### src/rtl/deser_pkg.sv
// Shared types and helpers for the serial deserializer.
package deser_pkg;

  typedef enum logic {BUF_EMPTY, BUF_FULL} buf_state_t;

  localparam int MAX_WIDTH = 64;

  function automatic int cnt_w(input int width);
    int w;
    w = $clog2(width);
    return (w < 1) ? 1 : w;
  endfunction

endpackage

### src/rtl/deser_bit_cnt.sv
// Modulo-WIDTH bit counter with enable and synchronous clear; flags the last bit of a word.
module deser_bit_cnt
  import deser_pkg::*;
#(
  parameter  int WIDTH = 8,
  localparam int CW    = cnt_w(WIDTH)
) (
  input  logic          clk,
  input  logic          rst,
  input  logic          i_en,
  input  logic          i_clr,
  output logic [CW-1:0] o_count,
  output logic          o_last
);

  localparam logic [CW-1:0] LAST = CW'(WIDTH - 1);

  logic [CW-1:0] r_count;

  // NOTE: sequential state uses non-blocking assignments so every register samples pre-edge values.
  always_ff @(posedge clk) begin
    if (rst || i_clr) begin
      r_count <= '0;
    end else if (i_en) begin
      // Explicit wrap keeps non-power-of-2 widths on the modulo-WIDTH sequence.
      r_count <= (r_count == LAST) ? '0 : r_count + 1'b1;
    end
  end

  assign o_count = r_count;
  assign o_last  = (r_count == LAST);

endmodule

### src/rtl/serial_deser.sv
// Serial-to-parallel deserializer with a one-word valid/ready holding buffer and sticky overrun.
module serial_deser
  import deser_pkg::*;
#(
  parameter  int WIDTH     = 8,
  parameter  bit LSB_FIRST = 1'b1,
  localparam int CW        = cnt_w(WIDTH)
) (
  input  logic             clk,
  input  logic             rst,
  input  logic             en,
  input  logic             si,
  input  logic             resync,
  input  logic             ovr_clr,
  output logic [WIDTH-1:0] out_data,
  output logic             out_valid,
  input  logic             out_ready,
  output logic             word_done,
  output logic [CW-1:0]    bit_cnt,
  output logic             overrun
);

  logic [WIDTH-1:0] r_sreg;
  logic [WIDTH-1:0] w_sreg_next;
  logic [WIDTH-1:0] r_out_data;
  logic             r_out_valid;
  logic             r_word_done;
  logic             r_overrun;
  buf_state_t       r_state;
  logic             w_last;
  logic             w_complete;
  logic             w_drop;

  deser_bit_cnt #(.WIDTH(WIDTH)) u_bit_cnt (
    .clk     (clk),
    .rst     (rst),
    .i_en    (en),
    .i_clr   (resync),
    .o_count (bit_cnt),
    .o_last  (w_last)
  );

  generate
    if (LSB_FIRST) begin : g_lsb_first
      assign w_sreg_next = {si, r_sreg[WIDTH-1:1]};
    end else begin : g_msb_first
      assign w_sreg_next = {r_sreg[WIDTH-2:0], si};
    end
  endgenerate

  // The loaded word is the shifted value, so it includes the bit sampled on the completing edge.
  assign w_complete = en && w_last && !resync;
  assign w_drop     = w_complete && (r_state == BUF_FULL) && !out_ready;

  always_ff @(posedge clk) begin
    if (rst || resync) begin
      r_sreg <= '0;
    end else if (en) begin
      r_sreg <= w_sreg_next;
    end
  end

  always_ff @(posedge clk) begin
    if (rst) begin
      r_state     <= BUF_EMPTY;
      r_out_data  <= '0;
      r_out_valid <= 1'b0;
      r_word_done <= 1'b0;
      r_overrun   <= 1'b0;
    end else begin
      r_word_done <= w_complete;
      r_overrun   <= w_drop || (r_overrun && !ovr_clr);
      case (r_state)
        BUF_EMPTY: begin
          if (w_complete) begin
            r_out_data  <= w_sreg_next;
            r_out_valid <= 1'b1;
            r_state     <= BUF_FULL;
          end
        end
        BUF_FULL: begin
          if (out_ready) begin
            if (w_complete) begin
              r_out_data <= w_sreg_next;
            end else begin
              r_out_valid <= 1'b0;
              r_state     <= BUF_EMPTY;
            end
          end
        end
      endcase
    end
  end

  assign out_data  = r_out_data;
  assign out_valid = r_out_valid;
  assign word_done = r_word_done;
  assign overrun   = r_overrun;

endmodule

### config.mk
export PLATFORM = asap7
export DESIGN_NAME = serial_deser
export DESIGN_NICKNAME = d
export VERILOG_FILES = /design/src/rtl/deser_pkg.sv /design/src/rtl/deser_bit_cnt.sv /design/src/rtl/serial_deser.sv
export SDC_FILE = /design/constraint.sdc
export NUM_CORES = 1
export LEC_CHECK = 0
export ABC_AREA = 1
export BUFFER_PORTS_ARGS = -buffer_cell BUFx2_ASAP7_75t_R
export CORE_MARGIN = 2.5
export CORE_UTILIZATION = 50
export CORNER = BC
export CTS_CLUSTER_DIAMETER = 15
export DETAILED_ROUTE_END_ITERATION = 8
export PLACE_DENSITY = 0.76
export SYNTH_ARGS = -nofsm -noshare
export SYNTH_HDL_FRONTEND = slang
export SYNTH_HIERARCHICAL = 1
export SYNTH_MINIMUM_KEEP_SIZE = 0
export SYNTH_SLANG_ARGS = --single-unit
### constraint.sdc
# times in ps, capacitances in fF
create_clock -name clk -period 145 [get_ports clk]
set_input_delay 7.25 -clock clk [delete_from_list [all_inputs] [get_ports clk]]
set_output_delay 7.25 -clock clk [all_outputs]
set_load 10 [all_outputs]
==> impl_metrics.py, run 1 <==
metrics = {
    "timing": {
        "whs_ps": 1.024,
        "fin_ws_ps": 2.542,
        "tightest_slew_ps": 43.66,
        "fin_worst_skew_ps": 2.857,
        "report.final.slew_viol_count": 0,
        "relSlewSlack_pct": 86.36,
        "post-route-period-util_pct": 98.25,
        "post-route-min-period_ps": 142.5,
        "rsz0062_at_grt": "true",
        "fmax_ghz": 7.020,
        "hold_violations": 0,
        "setup_viol": 0,
    },
    "logic_synthesis": {
        "ys_types": 20,
        "syn-num-nets": 123,
        "synth.largest_area_cell": "DFFHQNx1",
        "synth_top_area_share_pct": 40.55,
        "seq_area_frac_synth_pct": 40.55,
        "avgSynthCellArea_um2": 0.1364,
        "syn-cell-area_um2": 15.82,
        "yosys_warnings": 33,
        "synthCells": 116,
        "yosys_register_bits": 22,
        "netlist_top_cells_area": "DFFHQNx1 (41%), NAND3x1 (9.1%), OA21x2 (9.0%), AOI21x1 (7.4%), OAI21x1 (7.4%)",
    },
    "clock_tree": {
        "clkLatencyLatePin_ps": 36,
        "clkTransAtPathRegs_ps": 29,
        "cts_tree": "done",
        "numCtsBuffers": 3,
        "clk_path_buf_depth": 2,
        "htree_levels": 1,
        "cts_sinks": 22,
        "cts_root_buf": "BUFx2",
    },
    "global_route": {
        "grt_pass1_vias": 1008,
        "grt_pass1_wl_um": 449,
        "grt_max_degree": 14,
        "grt_use_total_pct": 3.058,
        "gr-total-overflow": 0,
    },
    "job": {
        "cap_violations": 0,
    },
    "route": {
        "drt_wl_total_um": 265,
        "first_pass_iters": 2,
        "wl_per_cell_um": 1.373,
        "vias": 1013,
        "ant_nets": 0,
        "drt_iter0_markers": 3,
        "drc": 0,
        "vias_per_cell": 5.249,
    },
    "run_status": {
        "outcome": "finished, final reports clean",
    },
    "hold_path": {
        "holdCritPathClass": "in -> reg",
        "min_from": "en",
    },
    "floorplan": {
        "rows": 20,
        "initial_core_util_pct": 52.67,
        "dieArea_um2": 112.9,
        "fp.dieH_um": 10.62,
        "die_w_um": 10.62,
        "core_area_um2": 30.03,
        "ios": 21,
    },
    "placement": {
        "io_buffers": 20,
        "dpl-instance-area_um2": 18.82,
        "place_hpwl_um": 216.8,
        "place_worst_setup_slack_ps": -4.138,
        "routabilityCongestion": 0.4443,
    },
    "pwr": {
        "p_switching_w": 0.0001016,
        "power_frac_seq_pct": 60.7,
        "switching_share_pct": 26.58,
        "max-vdd-ir-drop_v": 0.01055,
        "p_per_area_nw_per_um2": 19200,
        "power_leakage_nw": 12.85,
        "power.total_w": 0.0003821,
        "p_int_w": 0.0002805,
        "combPwrFrac_pct": 11.2,
        "clkPwrFrac_pct": 28.1,
    },
    "critical_path": {
        "crit_fanout": 11,
        "critPathKind": "reg -> reg",
        "worstSetupStartpointType": "register",
        "critical_path.startpoint": "u_bit_cnt/o_count[1]",
        "required_ps": 170,
        "r2r_slack_ps": 3,
        "end_kind": "register",
        "cp.arrival_ps": 168,
        "worstReg2RegStart": "u_bit_cnt/o_count[1]",
    },
    "layout": {
        "layout-drive-gt1-share_pct": 45.10,
        "n_antenna_cell": 0,
        "nets": 161,
        "syn_to_final_growth_pct": 25.81,
        "stdcell_area_um2": 19.90,
    },
}
state kept, by name, indices dropped and copies added, names as in the netlist:
name               flops
out_data               8
out_valid              1
u_bit_cnt/o_count      3
r_state                1
word_done              1
r_sreg                 7
overrun                1
final cells by class:
cell class	instances	area (um2)
Fill cell	159	10.13
Multi-Input combinational cell	64	7.829
Sequential cell	22	6.415
Timing Repair Buffer	36	2.858
Inverter	27	1.341
Tap cell	40	1.166
Clock buffer	3	0.2187
Clock inverter	1	0.07290
per-layer routing:
| layer | vias up | GRT usage [%] | share of wire [%] | wire length (um) |
|---|---|---|---|---|
| M1 | 440 | - | - | - |
| M2 | 523 | 6.382 | 39 | 104 |
| M3 | 37 | 5.530 | 45 | 120 |
| M4 | 13 | 1.544 | 9.1 | 24 |
| M5 | 0 | 1.561 | 5.7 | 15 |
| M6 | 0 | 0 | 0 | 0 |
| M7 | - | 0 | 0 | 0 |
metrics by stage:
step                      utilization (%)  setup TNS (ps)  std cells
after floorplan                         -          -156.0        116
after global placement              62.67          -1.209        180
after detailed placement            62.67          -23.13        180
after CTS                           65.49               0        191
after global routing                66.26          -14.52        193
final                               66.26               0        193
kinds of logic after synthesis:
kind of cell           after synthesis  synth area share, %
and+or+nand+nor                     26                21.84
DFF                                 22                40.55
buffers and inverters               31                11.24
AOI/OAI and AO/OA                   37                26.36
placed cells by master (no fill, tap or decap):
cell and count:
BUFx3 11, AOI22x1 1, BUFx2 27, DFFHQNx1 22, AO21x1 1, NAND2x1 1
AND3x4 1, INVx1 22, OA21x2 14, INVx2 2, INVx5 1, INVx3 2
NAND2x2 3, NOR2x2 6, BUFx6f 1, NAND3x1 9, OAI21x1 10, NOR2x1 7
AOI211x1 1, AOI21x1 10, INVx4 1
synth_stat cells:
| cell | instances |
|---|---|
| DFFHQNx1 | 22 |
| INVx1 | 22 |
| OA21x2 | 14 |
| AOI21x1 | 10 |
| OAI21x1 | 10 |
| NAND3x1 | 9 |
| NOR2x1 | 8 |
| NOR2x2 | 4 |
| NAND2x2 | 3 |
| BUFx2 | 2 |
| BUFx6f | 2 |
| INVx2 | 2 |
| AND3x4 | 1 |
| AO21x1 | 1 |
| AOI211x1 | 1 |
| AOI22x1 | 1 |
| INVx3 | 1 |
| INVx4 | 1 |
| INVx5 | 1 |
| NAND2x1 | 1 |
critical path: stages (launching register included):
cell      delay [ps]
DFFHQNx1          48
INVx3              9
NAND2x2           11
NOR2x2            11
NAND3x1           12
BUFx6f            20
OAI21x1           10
AOI21x1            9
path summary, 6_finish.rpt:
kind | endpoint | cells past startpoint
setup reg to reg | out_data[3] | 7
setup / recovery | out_data[3] | 7
hold reg to reg | out_data[0] | 3
hold / removal | r_sreg[5] | 2
power by group through the flow:
stage | Sequential [W] | Combinational (W) | Clock [W]
6_report | 0.000232 | 0.0000428 | 0.000107
5_1_grt | 0.000232 | 0.0000446 | 0.000116
4_1_cts | 0.000232 | 0.0000429 | 0.000109
3_5_place_dp | 0.000241 | 0.0000384 | 0
3_3_place_gp | 0.000241 | 0.0000381 | 0
2_1_floorplan | 0.000242 | 0.0000288 | 0
timing repair:
action / 4_1_cts / 5_1_grt
setup endpoints to repair: 4 / 9
pin swaps: 1 / 0
hold buffers: 5 / 0
endpoints found under the hold margin: 6 / 0
setup buffers: 1 / 2
gates cloned: 1 / 0
resized for setup: 1 / 1
Note: power is estimated with default switching activity, not from simulation.
==> run 2, diff against run 1 <==
--- a/constraint.sdc
+++ b/constraint.sdc
@@ -4,2 +4,2 @@
 set_output_delay 7.25 -clock clk [all_outputs]
-set_load 10 [all_outputs]
+set_load 0.5 [all_outputs]
==> impl_metrics.py, run 2 (synthesized netlist as in run 1, its figures left out) <==
metrics = {
    "layout": {
        "final_common_cell": "BUFx2",
        "instances_no_fill": 194,
        "largest_reg_flops": 8,
        "nets": 162,
        "nFillCells": 159,
        "final-seq-area_um2": 6.415,
        "syn_to_final_growth_pct": 26.55,
        "layout_common_cells": "BUFx2 (28), INVx1 (22), DFFHQNx1 (22), OA21x2 (14), BUFx3 (11)",
        "utilization_pct": 66.65,
        "multi_input_area_um2": 7.829,
        "layout-drive-gt1-share_pct": 45.45,
        "n_antenna_cell": 0,
    },
    "hold_path": {
        "holdCritPathClass": "in -> reg",
    },
    "critical_path": {
        "worstSetupEndpoint": "out_data[1]",
        "r2r_slack_ps": 0.6,
        "r2r-end": "out_data[1]",
        "worstSetupStartpointType": "register",
        "required_ps": 170,
        "critical_path.startpoint": "u_bit_cnt/o_count[1]",
        "slowest_stage": "DFFHQNx1",
        "critPathTopFamily": "flip-flops",
        "end_kind": "register",
        "crit_path_max_incr_delay_ps": 48,
        "critPathKind": "reg -> reg",
        "crit_fanout": 6,
        "critPathBufInv": 2,
        "path_depth": 7,
        "cp_cell_sequence": "INVx3, NAND2x2, NOR2x2, NAND3x1, BUFx6f, OAI21x1, AOI21x1",
        "cp.arrival_ps": 169,
        "worstReg2RegStart": "u_bit_cnt/o_count[1]",
        "reg2regPathDepth": 7,
    },
    "timing": {
        "fmax_ghz": 6.923,
        "setup_viol": 0,
        "report.final.slew_viol_count": 0,
        "relSlewSlack_pct": 86.10,
        "tightest_slew_ps": 44.48,
        "hold_violations": 0,
        "post-route-period-util_pct": 99.62,
        "post-route-min-period_ps": 144.4,
        "whs_ps": 1.604,
        "fin_worst_skew_ps": 3.347,
        "fin_ws_ps": 0.5538,
        "rsz0062_at_grt": "true",
    },
    "route": {
        "drt_iter0_markers": 15,
        "drt_wl_total_um": 271,
        "ant_nets": 0,
        "vias_per_cell": 5.258,
        "wl_per_cell_um": 1.397,
        "vias": 1020,
        "first_pass_iters": 2,
        "drc": 0,
    },
    "floorplan": {
        "ios": 21,
        "die_w_um": 10.62,
        "initial_core_util_pct": 52.67,
        "core_area_um2": 30.03,
        "fp.dieH_um": 10.62,
        "rows": 20,
        "dieArea_um2": 112.9,
    },
    "placement": {
        "place_hpwl_um": 220.4,
        "place_worst_setup_slack_ps": -3.423,
        "routabilityCongestion": 0.4362,
        "dpl.cell_count": 180,
        "io_buffers": 20,
    },
    "clock_tree": {
        "clkTransAtPathRegs_ps": 29,
        "cts_sinks": 22,
        "numCtsBuffers": 3,
        "clkLatencyLatePin_ps": 36,
        "htree_levels": 1,
        "cts_root_buf": "BUFx2",
        "clk_path_buf_depth": 2,
        "cts_tree": "done",
    },
    "pwr": {
        "p_per_area_nw_per_um2": 19450,
        "power_leakage_nw": 13.05,
        "max-vdd-ir-drop_v": 0.008860,
    },
    "global_route": {
        "grt_max_degree": 13,
        "grt_pass1_wl_um": 435,
        "grt_pass1_vias": 976,
        "gr-total-overflow": 0,
        "grt_use_total_pct": 2.952,
    },
    "job": {
        "cap_violations": 0,
    },
    "run_status": {
        "outcome": "finished, final reports clean",
    },
}
==> run 2: worst min-delay path: stages <==
cell and delay (ps):
BUFx2 10, BUFx2 14, NAND3x1 11, AOI21x1 7
==> run 2: area by class of cell <==
type / instances / area share, %
Multi-Input combinational cell: 64 / 39.11
Clock buffer: 4 / 1.675
Sequential cell: 22 / 32.05
Timing Repair Buffer: 37 / 14.64
Tap cell: 40 / 5.827
Inverter: 27 / 6.701
==> run 2: power by group <==
group / leakage [nW] / internal [W] / switching (W)
combinational: 9.21 / 0.0000165 / 0.0000228
sequential: 3.62 / 0.000231 / 0.00000144
clock: 0.217 / 0.0000449 / 0.0000728
total: 13.0 / 0.000292 / 0.0000970
==> run 2: how the worst min path moves through the flow <==
stage / startpoint / to / slack, ps / cells after the start
after global placement: ovr_clr / overrun / 28 / 4
after floorplan: si / out_data[7] / 14 / 2
after CTS: resync / u_bit_cnt/o_count[1] / 0.3 / 4
after global routing: en / r_sreg[7] / 2 / 2
after detailed placement: ovr_clr / overrun / 28 / 4
final: si / out_data[7] / 2 / 4
==> run 2: layer usage <==
metal  wire [um]  track usage, %
M5            12           1.198
M3           130           5.882
M6             0               0
M4            16           1.293
M7             0               0
M2           111           5.972
==> run 2: repair_timing <==
item / in CTS / in global routing
hold buffers: 5 / 0
endpoints found under the hold margin: 6 / 0
setup buffers: 0 / 3
setup endpoints to repair: 0 / 9
resized for setup: 0 / 2
==> run 2: stage by stage <==
stage | cell area, um2 | setup TNS [ps] | power (W)
final | 20.02 | 0 | 0.0003893
after global routing | 20.02 | -32.40 | 0.0003976
after CTS | 19.52 | 0 | 0.0003892
after global placement | 18.82 | -0.4534 | 0.0002770
after detailed placement | 18.82 | -22.63 | 0.0002775
after floorplan | 15.88 | -18.85 | 0.0002687
==> run 3, diff against run 2 <==
- MAX_ROUTING_LAYER: default -> M5
==> impl_metrics.py, run 3 (synthesized netlist as in run 1, its figures left out) <==
metrics = {
    "route": {
        "drt_iter0_markers": 8,
        "drc": 0,
        "vias": 1009,
        "first_pass_iters": 2,
        "wl_m4_um": 12,
        "vias_per_cell": 5.148,
        "drt-m2-wl_um": 112,
        "ant_nets": 0,
        "drt_wl_total_um": 275,
        "wl_m3_um": 134,
        "wl_per_cell_um": 1.403,
    },
    "layout": {
        "multi_input_area_um2": 7.829,
        "layout-drive-gt1-share_pct": 46.15,
        "final_common_cell": "BUFx2",
        "nFillCells": 161,
        "layout_common_cells": "BUFx2 (28), INVx1 (22), DFFHQNx1 (22), OA21x2 (14), BUFx3 (12)",
        "stdcell_area_um2": 20.22,
        "nets": 164,
        "final-seq-area_um2": 6.415,
        "utilization_pct": 67.33,
        "n_antenna_cell": 0,
        "syn_to_final_growth_pct": 27.84,
        "largest_reg_flops": 8,
    },
    "critical_path": {
        "path_depth": 7,
        "crit_fanout": 6,
        "crit_path_max_incr_delay_ps": 48,
        "required_ps": 170,
        "slowest_stage": "DFFHQNx1",
        "cp_cell_sequence": "INVx3, NAND2x2, NOR2x2, NAND3x1, BUFx6f, OAI21x1, AOI21x1",
        "cp.arrival_ps": 168,
        "critPathKind": "reg -> reg",
        "end_kind": "register",
        "critPathTopFamily": "flip-flops",
        "reg2regPathDepth": 7,
        "critPathBufInv": 2,
        "worstSetupStartpointType": "register",
    },
    "floorplan": {
        "dieArea_um2": 112.9,
        "fp.dieH_um": 10.62,
        "core_area_um2": 30.03,
        "die_w_um": 10.62,
        "rows": 20,
        "initial_core_util_pct": 52.67,
        "ios": 21,
    },
    "global_route": {
        "grt_max_degree": 13,
        "gr-total-overflow": 0,
        "grt_use_total_pct": 3.986,
        "m4_usage_pct": 1.185,
        "grt_pass1_vias": 973,
        "grt_pass1_wl_um": 449,
        "globalRoutem2Util_pct": 6.223,
        "busiest_layer": "M2",
        "grt_use_m3_pct": 6.045,
    },
    "placement": {
        "place_worst_setup_slack_ps": -3.313,
        "dpl-instance-area_um2": 18.82,
        "routabilityCongestion": 0.4665,
        "io_buffers": 20,
        "place_hpwl_um": 218.2,
    },
    "clock_tree": {
        "clk_path_buf_depth": 2,
        "clkTransAtPathRegs_ps": 28,
        "clkLatencyLatePin_ps": 35,
        "cts_sinks": 22,
        "htree_levels": 1,
        "cts_tree": "done",
        "cts_root_buf": "BUFx2",
        "numCtsBuffers": 3,
    },
    "run_status": {
        "outcome": "finished, final reports clean",
    },
    "timing": {
        "fmax_ghz": 6.975,
        "post-route-min-period_ps": 143.4,
        "hold_violations": 0,
        "report.final.slew_viol_count": 0,
        "tns_ps": 0,
        "post-route-period-util_pct": 98.88,
        "fin_ws_ps": 1.631,
        "rsz0062_at_grt": "true",
        "whs_ps": 1.875,
        "relSlewSlack_pct": 86.05,
        "tightest_slew_ps": 44.63,
        "setup_viol": 0,
        "fin_worst_skew_ps": 2.762,
    },
    "pwr": {
        "power_leakage_nw": 13.33,
        "clkPwrFrac_pct": 30.1,
        "p_per_area_nw_per_um2": 19260,
        "p_int_w": 0.0002927,
        "max-vdd-ir-drop_v": 0.008781,
        "combPwrFrac_pct": 10.3,
        "p_switching_w": 0.00009672,
        "switching_share_pct": 24.84,
        "power_frac_seq_pct": 59.7,
    },
    "hold_path": {
        "holdCritPathClass": "in -> reg",
        "min_path_cells": 4,
    },
    "job": {
        "cap_violations": 0,
    },
}
run 3: per-stage QoR:
step,total power [W],instances
after CTS,0.0003900,190
final,0.0003895,196
after detailed placement,0.0002775,180
after floorplan,0.0002687,116
after global placement,0.0002770,180
after global routing,0.0003996,196
run 3: repair_timing:
item | CTS | global route
hold buffers | 5 | 0
gates cloned | 0 | 2
gates resized for setup | 0 | 3
setup buffers | 1 | 4
setup endpoints to repair | 1 | 9
endpoints found under the hold margin | 6 | 0
pin swaps | 0 | 3
run 3: tightest hold or removal path: cells and delay by family:
kind / cells / cell delay (ps)
AO/OA/AOI/OAI: 1 / 7
buffers and inverters: 2 / 24
AND/OR/NAND/NOR: 1 / 11
run 3: final cells by class:
cell class	instances	area share (%)
Multi-Input combinational cell	64	38.72
Inverter	27	6.633
Tap cell	40	5.768
Timing Repair Buffer	39	15.50
Sequential cell	22	31.72
Clock buffer	4	1.658
run 3: layer usage:
layer,vias up,part of all wire (%)
M1,446,-
M2,528,41
M3,23,49
M4,12,4.4
M5,0,5.1
M6,0,0
M7,-,0
run 3: worst paths after layout:
check | start | to | slack [ps]
setup / recovery | u_bit_cnt/o_count[1] | out_data[3] | 2
hold / removal | si | out_data[7] | 2
setup reg to reg | u_bit_cnt/o_count[1] | out_data[3] | 2
hold reg to reg | out_data[5] | out_data[5] | 44
run 3: power groups by stage:
| stage | Clock (W) | Combinational (W) | Sequential, W |
|---|---|---|---|
| 3_3_place_gp | 0 | 0.0000355 | 0.000241 |
| 4_1_cts | 0.000118 | 0.0000393 | 0.000232 |
| 5_1_grt | 0.000125 | 0.0000419 | 0.000233 |
| 3_5_place_dp | 0 | 0.0000360 | 0.000242 |
| 6_report | 0.000117 | 0.0000400 | 0.000232 |
| 2_1_floorplan | 0 | 0.0000264 | 0.000242 |
